**config.mk**
```make
export PLATFORM = ihp-sg13g2
export DESIGN_NAME = branch_resolve_queue_flat
export DESIGN_NICKNAME = d
export VERILOG_FILES = /design/src/rtl/branch_resolve_queue_if.sv /design/src/rtl/branch_resolve_queue.sv /design/src/flat_wrapper.sv
export SDC_FILE = /design/constraint.sdc
export NUM_CORES = 1
export LEC_CHECK = 0
export BUFFER_PORTS_ARGS = -buffer_cell sg13g2_buf_2
export CORE_ASPECT_RATIO = 0.9
export CORE_MARGIN = 20
export CORE_UTILIZATION = 25
export DETAILED_ROUTE_END_ITERATION = 10
export SLEW_MARGIN = 30
export SYNTH_ARGS = -nofsm -noshare
export SYNTH_HDL_FRONTEND = slang
export SYNTH_SLANG_ARGS = --single-unit
```
**constraint.sdc**
```tcl
create_clock -name clk -period 1.5 [get_ports clk]
set_clock_uncertainty 0.1 [all_clocks]
set_input_delay 0.3 -clock clk [delete_from_list [all_inputs] [get_ports clk]]
set_output_delay 0.3 -clock clk [all_outputs]
set_load 0.02 [all_outputs]
```
**src/rtl/branch_resolve_queue_if.sv**
```systemverilog
// Handshake bundle between branch issue/resolve logic and the resolve queue.
// master: drives predictions and resolutions; slave: returns predictor training pulses.
interface branch_resolve_queue_if;
    logic pred_valid;
    logic pred_taken;
    logic res_valid;
    logic res_taken;
    logic upd_result;
    logic upd_taken;
    logic mispredict;

    modport master (
        output pred_valid, pred_taken, res_valid, res_taken,
        input  upd_result, upd_taken, mispredict
    );

    modport slave (
        input  pred_valid, pred_taken, res_valid, res_taken,
        output upd_result, upd_taken, mispredict
    );
endinterface

```
**src/rtl/branch_resolve_queue.sv**
```systemverilog
// In-order queue of issued branch predictions; trains the 2-bit predictor on resolve
// and flushes wrong-path entries on a mispredict. Optional stats under BRQ_STATS_EN.
// Ports: clk, reset (sync, active-high), brq (slave: pred_*/res_* in, upd_*/mispredict out),
//        full, empty, count, overflow, underflow (sticky), resolved_cnt, mispred_cnt.
module branch_resolve_queue #(
    parameter int DEPTH = 4,
    parameter int CNT_W = 16
) (
    input  logic                       clk,
    input  logic                       reset,
    branch_resolve_queue_if.slave      brq,
    output logic                       full,
    output logic                       empty,
    output logic [$clog2(DEPTH):0]     count,
    output logic                       overflow,
    output logic                       underflow,
    output logic [CNT_W-1:0]           resolved_cnt,
    output logic [CNT_W-1:0]           mispred_cnt
);
    localparam int AW = $clog2(DEPTH);

    // Pointers carry one extra wrap bit so occupancy is simply wr - rd.
    logic [AW:0]      rd_ptr;
    logic [AW:0]      wr_ptr;
    logic [DEPTH-1:0] mem;
    logic             head;
    logic             pop;
    logic             squash;
    logic             push;
    logic             upd_result_q;
    logic             upd_taken_q;
    logic             mispredict_q;

    assign count = wr_ptr - rd_ptr;
    assign empty = (count == '0);
    assign full  = (count == (AW+1)'(DEPTH));
    assign head  = mem[rd_ptr[AW-1:0]];

    assign pop    = brq.res_valid & ~empty;
    assign squash = pop & (head != brq.res_taken);
    // A full queue still accepts when a correct pop frees the head slot this edge.
    assign push   = brq.pred_valid & (~full | pop) & ~squash;

    assign brq.upd_result = upd_result_q;
    assign brq.upd_taken  = upd_taken_q;
    assign brq.mispredict = mispredict_q;

    always_ff @(posedge clk) begin
        if (reset) begin
            rd_ptr       <= '0;
            wr_ptr       <= '0;
            upd_result_q <= 1'b0;
            upd_taken_q  <= 1'b0;
            mispredict_q <= 1'b0;
            overflow     <= 1'b0;
            underflow    <= 1'b0;
        end else begin
            upd_result_q <= pop;
            upd_taken_q  <= pop & brq.res_taken;
            mispredict_q <= squash;
            if (pop)
                rd_ptr <= rd_ptr + 1'b1;
            // Squash empties the queue: wr lands where rd lands after the pop.
            if (squash)
                wr_ptr <= rd_ptr + 1'b1;
            else if (push)
                wr_ptr <= wr_ptr + 1'b1;
            if (brq.pred_valid & full & ~brq.res_valid)
                overflow <= 1'b1;
            if (brq.res_valid & empty)
                underflow <= 1'b1;
        end
    end

    // Payload storage needs no reset; occupancy is tracked by the pointers.
    always_ff @(posedge clk) begin
        if (!reset && push)
            mem[wr_ptr[AW-1:0]] <= brq.pred_taken;
    end

`ifdef BRQ_STATS_EN
    localparam logic [CNT_W-1:0] CMAX = '1;

    always_ff @(posedge clk) begin
        if (reset) begin
            resolved_cnt <= '0;
            mispred_cnt  <= '0;
        end else begin
            if (pop && resolved_cnt != CMAX)
                resolved_cnt <= resolved_cnt + 1'b1;
            if (squash && mispred_cnt != CMAX)
                mispred_cnt <= mispred_cnt + 1'b1;
        end
    end
`else
    assign resolved_cnt = '0;
    assign mispred_cnt  = '0;
`endif
endmodule

```
**src/flat_wrapper.sv**
```systemverilog
// flat-port wrapper written by rule: the top's interface ports become plain ports
module branch_resolve_queue_flat 
#(
    parameter int DEPTH = 4,
    parameter int CNT_W = 16
)
  (clk, reset, full, empty, count, overflow, underflow, resolved_cnt, mispred_cnt, brq_pred_valid, brq_pred_taken, brq_res_valid, brq_res_taken, brq_upd_result, brq_upd_taken, brq_mispredict);
  branch_resolve_queue_if brq_i ();
  input  logic clk;
  input  logic reset;
  output logic full;
  output logic empty;
  output logic [$clog2(DEPTH):0] count;
  output logic overflow;
  output logic underflow;
  output logic [CNT_W-1:0] resolved_cnt;
  output logic [CNT_W-1:0] mispred_cnt;
  input wire logic [$bits(brq_i.pred_valid)-1:0] brq_pred_valid;
  input wire logic [$bits(brq_i.pred_taken)-1:0] brq_pred_taken;
  input wire logic [$bits(brq_i.res_valid)-1:0] brq_res_valid;
  input wire logic [$bits(brq_i.res_taken)-1:0] brq_res_taken;
  output wire logic [$bits(brq_i.upd_result)-1:0] brq_upd_result;
  output wire logic [$bits(brq_i.upd_taken)-1:0] brq_upd_taken;
  output wire logic [$bits(brq_i.mispredict)-1:0] brq_mispredict;
  assign brq_i.pred_valid = brq_pred_valid;
  assign brq_i.pred_taken = brq_pred_taken;
  assign brq_i.res_valid = brq_res_valid;
  assign brq_i.res_taken = brq_res_taken;
  assign brq_upd_result = brq_i.upd_result;
  assign brq_upd_taken = brq_i.upd_taken;
  assign brq_mispredict = brq_i.mispredict;
  branch_resolve_queue #(.DEPTH(DEPTH), .CNT_W(CNT_W)) u_core (.clk(clk), .reset(reset), .brq(brq_i), .full(full), .empty(empty), .count(count), .overflow(overflow), .underflow(underflow), .resolved_cnt(resolved_cnt), .mispred_cnt(mispred_cnt));
endmodule
```
==> results of run 1 <==
tightest hold or removal path, delay by kind of cell, from the launching register on:
family | cells | cell delay, ns
compound gates | 1 | 0.04
simple gates | 1 | 0.03
flops | 1 | 0.18
Yosys cell counts, types with 2 or more instances:
cell             count  area share (%)
sg13g2_a21o_1        3             2.1
sg13g2_a21oi_1       6             3.0
sg13g2_and2_1        2            0.99
sg13g2_buf_1        33              13
sg13g2_buf_4         2             1.6
sg13g2_buf_8         2             2.6
sg13g2_dfrbpq_1     15              40
sg13g2_inv_1         3            0.89
sg13g2_mux2_1        4             4.0
sg13g2_nand2_1       5             2.0
sg13g2_nand3_1       3             1.5
sg13g2_nor2_1        7             2.8
sg13g2_nor3_1        2            0.99
sg13g2_nor4_2        4             4.8
sg13g2_xnor2_1       6             4.8
sg13g2_xor2_1        9             7.1
area by class of cell:
cell class | count | area [um^2] | area share, %
clock buffer | 5 | 72.6 | 3.42
multi-input combinational | 60 | 751 | 35.4
inverter | 3 | 18.1 | 0.856
tie | 47 | 341 | 16.1
timing repair buffer | 23 | 194 | 9.16
sequential | 15 | 737 | 34.8
clock inverter | 1 | 5.44 | 0.257
cells in the final DEF (no fill, tap or decap), drive strengths merged:
cell	instances
tielo	32
buf	28
tiehi	15
dfrbpq	15
xor2	9
nor2	7
xnor2	6
a21oi	6
nand2	6
nor4	4
mux2	4
inv	4
nand3	3
a21o	3
nor3	2
and2	2
nand2b	1
nor2b	1
or3	1
mux4	1
or4	1
nand4	1
and3	1
or2	1
where the power goes:
group	internal, mW	switching [mW]
Sequential	0.742	0.0611
Clock	0.124	0.0938
Combinational	0.323	0.434
how the worst min path moves through the flow:
stage | start | end | slack, ns
after floorplan | u_core.mem[1] | u_core.mem[1] | 0.20
after global placement | u_core.overflow | u_core.overflow | 0.17
after detailed placement | u_core.overflow | u_core.overflow | 0.18
after CTS | brq_res_taken | u_core.brq.upd_taken | 0.18
after global routing | brq_res_taken | u_core.brq.upd_taken | 0.17
final | u_core.overflow | u_core.overflow | 0.18
registers in the layout, indices dropped and copies added (netlist names):
| name | flops |
|---|---|
| u_core.wr_ptr | 3 |
| u_core.mem | 4 |
| u_core.brq.mispredict | 1 |
| u_core.brq.upd_result | 1 |
| u_core.overflow | 1 |
| u_core.brq.upd_taken | 1 |
| u_core.underflow | 1 |
| u_core.rd_ptr | 3 |
through the flow:
step / power, mW / worst slack [ns] / instance area (um^2) / utilization (%) / hold WS [ns]
final: 1.78 / 0.107 / 2120 / 31.2 / 0.183
after global routing: 1.90 / 0.0340 / 2120 / 31.2 / 0.171
after CTS: 1.78 / 0.0405 / 2100 / 31.0 / 0.177
after detailed placement: 1.55 / 0.128 / 2020 / 29.8 / 0.175
after global placement: 1.55 / 0.139 / 2020 / 29.8 / 0.171
after floorplan: 1.39 / 0.142 / 2160 / - / 0.198
logic make-up after synthesis:
family          after synthesis  synth area share [%]
mux                           5                  6.05
simple gates                 31                  17.9
buf+inv                      40                  18.2
other cells                   2                 0.794
flops                        15                  40.2
xor+xnor                     15                  11.9
compound gates                9                  5.06
repair_timing:
| item | 4_1_cts | 5_1_grt |
|---|---|---|
| gates resized for setup | 0 | 3 |
| hold buffers | 0 | 0 |
| endpoints found under the hold margin | 0 | 0 |
| setup buffers | 1 | 1 |
| setup endpoints to repair | 1 | 2 |
| pin swaps | 1 | 1 |
per-layer routing:
metal / GRT usage (%) / vias up / wire length [um]
Metal5: 0 / - / 0
Metal4: 0 / 0 / 10
Metal3: 5.30 / 4 / 1560
Metal2: 7.18 / 309 / 1780
Metal1: - / 390 / -
==> impl_summary.md, run 1 <==
Run status
The run finished with clean final reports.

STA
At the pin with the least slew margin, the transition time is 0.190 ns. Setup repair after global routing left no endpoint under its margin. The time the final worst path needs with I/O delays and setup is 1.39 ns. The max-slew violation total from the final report came to 0. The number of max-fanout violations in the final report is 0.

The number of endpoints failing setup at the final stage is 0. The final total negative setup slack is 0 ns. The number of hold-slack violations in the final timing report came to 0. For this run, the top clock speed supported by timing is 0.718 GHz.

Headroom to the max-slew limit came out at 92.4%. The part of the cycle the worst path needs is 92.9%.

Floorplan
The area of the placeable core is 6790 um^2. The die boundary height is 121 um. The floorplan die width is 130 um. The inserted tap cell count is 0. Once the floorplan was initialized, standard cells occupied 27.0% of the core. The standard-cell row count is 20. The die covers 15800 um^2. In this run the count of I/O pins placed on the die edge is 48.

Cells and area
The layout has 461 filler cells. Relative to the synthesized area, the layout overhead comes to 15.9%. 0 antenna diodes ended up in the layout. The post-route netlist has 18.2% of its cells at a drive strength greater than 1. The number of non-filler instances in the completed layout is 154.

The final layout contains 161 nets.

Worst setup path
The largest delay contributor family on the critical path is buffers and inverters. The worst register-to-register path begins at u_core.rd_ptr[1]. The critical path crosses 5 cells after its start point.

Along the worst path, the maximum fanout reaches 5. The sort of element at the start of the critical path is a flip-flop. The required time of the critical path is 1.10 ns. The critical-path cell with the highest stage delay is sg13g2_dfrbpq_2.

The depth of the worst register-to-register path is 6. Data arrives at the worst endpoint at 0.99 ns. The register-to-register setup slack is 0.15 ns. The sum of buffers and inverters on the critical path is 3. In this run the critical register-to-register path is captured at u_core.mem[0].

The most critical setup path has its endpoint at empty. The start-to-end type of the worst setup path is reg -> out. The signal on the critical path passes through xor2_1 -> or3_1 -> buf_1 -> inv_1 -> buf_2. The start point of the critical path is u_core.rd_ptr[0]. On the worst path, the slowest cell contributes a delay of 0.22 ns. STA classifies the critical path endpoint as an output pin.

Power and ir drop
Across the VDD grid, the largest voltage drop is 0.00348 V. In this run the power density over the cells is 839 nW/um^2. For this design the static power due to leakage is 296 nW.

Detailed routing
The detailed-route via count is 703. Dividing the detail-routed wire length by the instance count gives 21.8 um. The count of TritonRoute iterations in the first routing pass is 4. The number of nets with antenna violations after routing is 0. The total wirelength of the detailed-routed design is 3.35 mm.

After detailed routing, the number of remaining DRC violations is 0. The detail-routed via count per cell is 4.56. The initial detailed-routing violation count is 32.

Place
The count of placed standard cells including taps is 146. The number of port buffers is 15. The HPWL after detailed placement is 2.81 mm. The final RePlAce weighted congestion is 0.522.

Clocking
The root buffer cell chosen for the clock tree is sg13g2_buf_4. The maximum buffer depth of the clock tree is 2. The clock latency reported for the late side of the worst-skew pair is 0.18 ns. TritonCTS built the clock tree. The clock transition time at the flip-flop clock pins of the worst setup and hold paths is 0.04 ns. The number of clock sinks seen by CTS is 15. The level count of the clock H-tree is 2. The number of buffers created by CTS is 5.

Logic synthesis
The dominant register cell in the synthesized netlist is sg13g2_dfrbpq_1. The mean post-synth cell area is 15.6 um^2. In the synthesized netlist, the number of instances is 117.

The synthesis-stage register bit count is 15. In this run the cell area of the synthesized design comes to 1830 um^2. Summing the sequential cell areas from Yosys gives 40.2% of the chip area. For this run, the number of Yosys warnings is 1.

The count of different cell masters after synthesis is 27.

Worst hold path
The number of stages on the worst hold path is 2. The path class of the tightest hold or removal check is reg -> reg.

Run
Max-cap violations in this run came to 0.

Global route
The first global-routing pass estimated 5.09 mm of wire. The pin count of the biggest net entering global routing is 9. The total routing resource utilization after global routing is 3.05%. The via count of the first global-routing pass is 782.

Global routing finished with a remaining overflow of 0. The initial antenna violation count is 0.
Power figures use the tool's default switching activity.
==> inputs of run 2 (changes only) <==
--- a/config.mk
+++ b/config.mk
@@ -10,7 +10,7 @@
 export CORE_MARGIN = 20
 export CORE_UTILIZATION = 25
 export DETAILED_ROUTE_END_ITERATION = 10
-export SLEW_MARGIN = 30
+export RECOVER_POWER = 100
 export SYNTH_ARGS = -nofsm -noshare
 export SYNTH_HDL_FRONTEND = slang
 export SYNTH_SLANG_ARGS = --single-unit
==> impl_summary.md, run 2 (synthesized netlist as in run 1, its figures left out) <==
Detailed routing
The initial detailed-routing violation count was 25 (-22%). The post-detailed-route wirelength per cell is 21.7 um (-0.42%). The remaining routing DRC violations is 0 (unchanged).

The detail-routed via count per cell came to 4.56 (-0.14%). The count of TritonRoute iterations in the first routing pass was 4 (unchanged). The total wirelength of the detailed-routed design is 3.34 mm (-0.42%). The detailed-route via count is 702 (-0.14%). The number of nets with antenna violations after routing is 0 (unchanged).

Worst setup path
The critical-path cell with the highest stage delay is sg13g2_dfrbpq_2. Walking the worst path, the cells encountered are xor2_1 -> or3_1 -> buf_1 -> inv_1 -> buf_2. The largest incremental delay on the critical path is 0.22 ns (about the same).

The largest fanout on the critical path is 5 (unchanged). The signal arrival time at the worst endpoint is 0.99 ns (about the same). The setup path with the least slack is of type reg -> out. The capturing element type of the critical path is an output pin.

The required time of the critical path is 1.10 ns (about the same). The depth of the worst register-to-register path is 6 (unchanged). The worst setup path is launched from a flip-flop.

Clocking
The clock transition time at the flip-flop clock pins of the worst setup and hold paths is 0.04 ns (about the same). The library cell used as clock root buffer is sg13g2_buf_4. The clock latency reported for the late side of the worst-skew pair was 0.18 ns (about the same). The number of buffers created by CTS is 5 (unchanged). The number of clock sinks seen by CTS was 15 (unchanged). The level count of the clock H-tree is 2 (unchanged). TritonCTS built the clock tree. The maximum buffer depth of the clock tree is 2 (unchanged).

Floorplan
The inserted tap cell count is 0 (unchanged). The standard-cell row count is 20 (unchanged). The die boundary height is 121 um (unchanged). The overall die area is 15800 um^2 (unchanged). The initial core utilization is 27.0% (unchanged). The area of the placeable core is 6790 um^2 (unchanged). The floorplan die width is 130 um (unchanged). The number of primary I/O pins was 48 (unchanged).

STA
The max-slew violation total from the final report is 0 (unchanged). The number of hold-slack violations in the final timing report is 0 (unchanged). The number of endpoints failing setup at the final stage was 0 (unchanged).

The number of max-fanout violations in the final report is 0 (unchanged). The part of the cycle the worst path needs is 92.7% (-0.19 points). The time the final worst path needs with I/O delays and setup came to 1.39 ns (-0.00283 ns). The upper clock frequency limit is 0.719 GHz (+0.20%). The worst slew margin relative to its limit was 92.4% (unchanged).

The worst-case setup margin in the final layout was 0.110 ns (+0.00283 ns). Setup repair after global routing left no endpoint under its margin. The transition time of the tightest slew-check pin came to 0.190 ns (+0.000000477 ns).

The final total negative setup slack was 0 ns (unchanged).

Power and ir drop
The standby leakage power is 296 nW (+0.15%). The overall power of the completed layout is 1.76 mW (-1.3%). The combinational power share was 41.9% (-0.7 points). The worst supply voltage drop on vdd is 0.00251 V (-28%). The fraction of power consumed by the clock network is 12.4% (about the same). The switching fraction of total power is 33.5% (+0.44 points). The fraction of power consumed by sequential logic came to 45.7% (+0.5 points). The internal power contribution came to 1.17 mW (-1.9%). The net switching component of the power is 0.589 mW (about the same). The power density over the cells is 835 nW/um^2 (-0.53%).

Global route
The total grt overflow is 0 (unchanged). The total routing resource utilization after global routing is 3.05% (unchanged). The initial antenna violation count is 0 (unchanged).

The pin count of the biggest net entering global routing is 9 (unchanged). The via count of the first global-routing pass is 782 (unchanged). The global-route wire length before repair is 5.09 mm (unchanged).

Place
The post-placement setup slack is 0.128 ns (unchanged). The final RePlAce weighted congestion came to 0.522 (unchanged). The count of placed standard cells including taps is 146 (unchanged).

The HPWL after detailed placement is 2.81 mm (unchanged). The number of port buffers came to 15 (unchanged).

Cells and area
The number of nets in the layout is 161 (unchanged). In the layout the commonest cells are 32 x sg13g2_tielo, 17 x sg13g2_buf_1, 15 x sg13g2_tiehi. The most frequent standard cell in the layout excluding fill and tap cells is sg13g2_tielo. The final core area utilization was 31.0% (-0.24 points).

The number of fill cells was 463 (+0.43%). The flip-flop and latch area was 737 um^2 (unchanged). The number of antenna cells inserted came to 0 (unchanged).

The share of post-route cells with drive strength above 1 is 12.3% (-5.8 points). The number of non-filler instances in the completed layout is 154 (unchanged). The synthesis-to-layout area growth is 15.0%. The multi-input gate area in the final layout is 751 um^2 (unchanged).

The flip-flop count of the largest register, all copies and words added is 4 (unchanged).

Run
The reported max-cap violation count is 0 (unchanged).

Worst hold path
The tightest min-delay check is of the reg -> reg type. The number of stages on the worst hold path is 2 (unchanged).

Run status
The flow ran to the end, and the final reports show no timing, DRC or antenna violations.
[run 2: final timing paths]
| kind | start | endpoint | slack, ns |
|---|---|---|---|
| max | u_core.rd_ptr[0] | empty | 0.11 |
| min | u_core.overflow | u_core.overflow | 0.18 |
| max reg2reg | u_core.rd_ptr[1] | u_core.mem[0] | 0.15 |
| min reg2reg | u_core.overflow | u_core.overflow | 0.18 |
[run 2: per-stage QoR]
step	hold WS, ns	area [um^2]
after CTS	0.177	2100
after global routing	0.171	2100
after detailed placement	0.175	2020
final	0.181	2100
after global placement	0.171	2020
after floorplan	0.198	2160
[run 2: power groups by stage]
stage / Sequential [mW] / Clock (mW) / Combinational [mW]
final: 0.803 / 0.218 / 0.735
after global routing: 0.815 / 0.247 / 0.815
after CTS: 0.803 / 0.230 / 0.750
after detailed placement: 0.809 / 0 / 0.739
after global placement: 0.807 / 0 / 0.738
after floorplan: 0.810 / 0 / 0.578
[run 2: layout make-up]
class	instances	area share, %
multi-input combinational	60	35.7
sequential	15	35.0
tie	47	16.2
timing repair buffer	23	8.46
clock buffer	5	3.45
inverter	3	0.863
clock inverter	1	0.259
[run 2: critical path, delay by kind of cell, from the launching register on]
family | cells | cell delay (ns)
buffers and inverters | 3 | 0.26
flip-flops | 1 | 0.22
XOR/XNOR | 1 | 0.18
AND/OR/NAND/NOR | 1 | 0.14
[run 2: timing repair]
action	in CTS	in global routing
gates resized for setup	0	3
hold buffers	0	0
setup endpoints to repair	1	2
setup buffers	1	1
pin swaps	1	1
[run 2: per-layer routing]
| layer | track usage (%) | routed length [um] | part of all wire (%) |
|---|---|---|---|
| Metal2 | 7.18 | 1770 | 53 |
| Metal3 | 5.30 | 1550 | 46 |
| Metal4 | 0 | 15 | 0.45 |
| Metal5 | 0 | 0 | 0 |
==> inputs of run 3 (changes only) <==
--- a/config.mk
+++ b/config.mk
@@ -10,6 +10,7 @@
 export CORE_MARGIN = 20
 export CORE_UTILIZATION = 25
 export DETAILED_ROUTE_END_ITERATION = 10
+export MAX_ROUTING_LAYER = Metal4
 export RECOVER_POWER = 100
 export SYNTH_ARGS = -nofsm -noshare
 export SYNTH_HDL_FRONTEND = slang
==> impl_summary.md, run 3 (synthesized netlist as in run 1, its figures left out) <==
Worst setup path
The start-to-end type of the worst setup path is reg -> out. The largest incremental delay on the critical path is 0.22 ns (about the same). The signal on the critical path passes through xor2_1 -> or3_1 -> buf_1 -> inv_1 -> buf_2. The worst setup path is captured at an output pin. The worst register-to-register path ends at u_core.mem[0]. The register-to-register setup slack is 0.14 ns (about the same). The sort of element at the start of the critical path is a flip-flop. The depth of the critical timing path with buffers and inverters included is 5 (unchanged). The signal arrival time at the worst endpoint came to 0.99 ns (about the same). The largest fanout on the critical path came to 5 (unchanged). The required time of the critical path came to 1.10 ns (about the same).

The source of the worst register-to-register timing path is u_core.rd_ptr[1]. The depth of the worst register-to-register path is 6 (unchanged). The sum of buffers and inverters on the critical path came to 3 (unchanged). On the critical path the largest part of the delay comes from buffers and inverters. Among all stages on the critical path, the largest delay is contributed by sg13g2_dfrbpq_2.

Clocking
The maximum buffer depth of the clock tree is 2 (unchanged). The number of clock sinks seen by CTS came to 15 (unchanged). The number of buffers created by CTS was 5 (unchanged). The level count of the clock H-tree is 2 (unchanged). The clock latency reported for the late side of the worst-skew pair came to 0.18 ns (about the same). TritonCTS built the clock tree.

The clock transition time at the flip-flop clock pins of the worst setup and hold paths is 0.04 ns (about the same). The tree is rooted in a sg13g2_buf_4.

Floorplan
The initial core utilization was 27.0% (unchanged). The die boundary height was 121 um (unchanged). The floorplan die width is 130 um (unchanged). The area of the placeable core is 6790 um^2 (unchanged). The overall die area is 15800 um^2 (unchanged).

The number of primary I/O pins was 48 (unchanged). The inserted tap cell count is 0 (unchanged). The standard-cell row count is 20 (unchanged).

Detailed routing
The remaining routing DRC violations came to 0 (unchanged). The number of nets with antenna violations after routing is 0 (unchanged). The initial detailed-routing violation count is 28 (+12%). The detail-routed via count per cell is 4.62 (+1.3%).

The total wirelength of the detailed-routed design is 3.33 mm (-0.21%). The detailed-route via count is 711 (+1.3%). The post-detailed-route wirelength per cell was 21.6 um (-0.21%). The count of TritonRoute iterations in the first routing pass came to 4 (unchanged).

Cells and area
In the layout the commonest cells are 32 x sg13g2_tielo, 17 x sg13g2_buf_1, 15 x sg13g2_tiehi. The number of nets in the layout is 161 (unchanged). The flip-flop count of the largest register, all copies and words added is 4 (unchanged). The most frequent standard cell in the layout excluding fill and tap cells is sg13g2_tielo. The synthesis-to-layout area growth came to 15.0% (unchanged). The final design area excluding fillers is 2100 um^2 (unchanged). The number of antenna cells inserted is 0 (unchanged). The share of post-route cells with drive strength above 1 is 12.3% (unchanged).

Place
The post-detailed-placement cell area was 2020 um^2 (unchanged). The HPWL after detailed placement came to 2.81 mm (unchanged). The post-placement setup slack is 0.128 ns (unchanged).

The final RePlAce weighted congestion is 0.646 (+24%). The number of port buffers is 15 (unchanged).

STA
The worst-case setup margin in the final layout is 0.108 ns (-0.00175 ns). The upper clock frequency limit came to 0.719 GHz (-0.13%). Setup repair after global routing left no endpoint under its margin.

The time the final worst path needs with I/O delays and setup is 1.39 ns (+0.00175 ns). The part of the cycle the worst path needs is 92.8% (+0.12 points). The number of max-fanout violations in the final report is 0 (unchanged). The max-slew violation total from the final report was 0 (unchanged). The number of endpoints failing setup at the final stage was 0 (unchanged). The transition time of the tightest slew-check pin is 0.194 ns (+0.00393 ns). The worst slew margin relative to its limit came to 92.3% (-0.16 points).

The number of hold-slack violations in the final timing report is 0 (unchanged). The final total negative setup slack is 0 ns (unchanged). The post-route worst hold slack is 0.180 ns (-0.000743 ns).

Worst hold path
The launch point of the worst hold path is u_core.overflow. The number of stages on the worst hold path is 2 (unchanged). The path type of the worst min-delay path is reg -> reg. The path with the worst hold slack has its endpoint at u_core.overflow.

Power and ir drop
The power density over the cells was 835 nW/um^2 (about the same). The standby leakage power came to 296 nW (unchanged). The worst supply voltage drop on vdd is 0.00251 V (about the same).

Run status
The flow ran to the end, and the final reports show no timing, DRC or antenna violations.

Global route
The via count of the first global-routing pass is 787 (+0.64%). The global-route wire length before repair is 5.09 mm (unchanged). The total routing resource utilization after global routing is 4.30% (+1.3 points). The total grt overflow is 0 (unchanged). The pin count of the biggest net entering global routing came to 9 (unchanged). The initial antenna violation count came to 0 (unchanged).

Run
The reported max-cap violation count was 0 (unchanged).
==> run 3: layer usage <==
| layer | wire (um) | GRT usage [%] | share of wire [%] |
|---|---|---|---|
| Metal3 | 1550 | 5.30 | 47 |
| Metal4 | 2 | 0 | 0.060 |
| Metal2 | 1780 | 7.18 | 53 |
| Metal5 | 0 | - | 0 |
==> run 3: worst max-delay path by stage <==
| stage | start | end | slack (ns) |
|---|---|---|---|
| 2_1_floorplan | u_core.rd_ptr[0] | u_core.mem[3] | 0.14 |
| 3_3_place_gp | u_core.rd_ptr[1] | u_core.mem[0] | 0.14 |
| 3_5_place_dp | u_core.rd_ptr[0] | u_core.mem[3] | 0.13 |
| 4_1_cts | u_core.wr_ptr[0] | count[2] | 0.04 |
| 5_1_grt | u_core.wr_ptr[0] | count[2] | 0.02 |
| 6_report | u_core.rd_ptr[0] | empty | 0.11 |
==> run 3: cell type report <==
type,count,area [um^2]
Fill cell,463,4680
Timing Repair Buffer,23,178
Tie cell,47,341
Inverter,3,18.1
Clock buffer,5,72.6
Multi-Input combinational cell,60,751
Sequential cell,15,737
Clock inverter,1,5.44
==> run 3: repair_timing <==
action / in CTS / in global routing
hold endpoints to repair: 0 / 0
gates resized for setup: 0 / 3
pin swaps: 1 / 1
setup endpoints to repair: 1 / 2
hold buffers: 0 / 0
setup buffers: 1 / 1
==> run 3: power by group <==
group / switching [mW] / internal [mW]
clock: 0.0942 / 0.124
sequential: 0.0611 / 0.742
combinational: 0.435 / 0.300
==> run 3: through the flow <==
| step | total power, mW | utilization (%) | cells |
|---|---|---|---|
| floorplan | 1.39 | - | 162 |
| global placement | 1.55 | 29.8 | 146 |
| detailed placement | 1.55 | 29.8 | 146 |
| CTS | 1.78 | 31.0 | 153 |
| global route | 1.88 | 31.0 | 154 |
| finish | 1.76 | 31.0 | 154 |
==> run 3: worst min-delay path: cells and delay by family, from the launching register on <==
kind	cells	cell delay, ns
simple gates	1	0.03
flops	1	0.18
compound gates	1	0.04
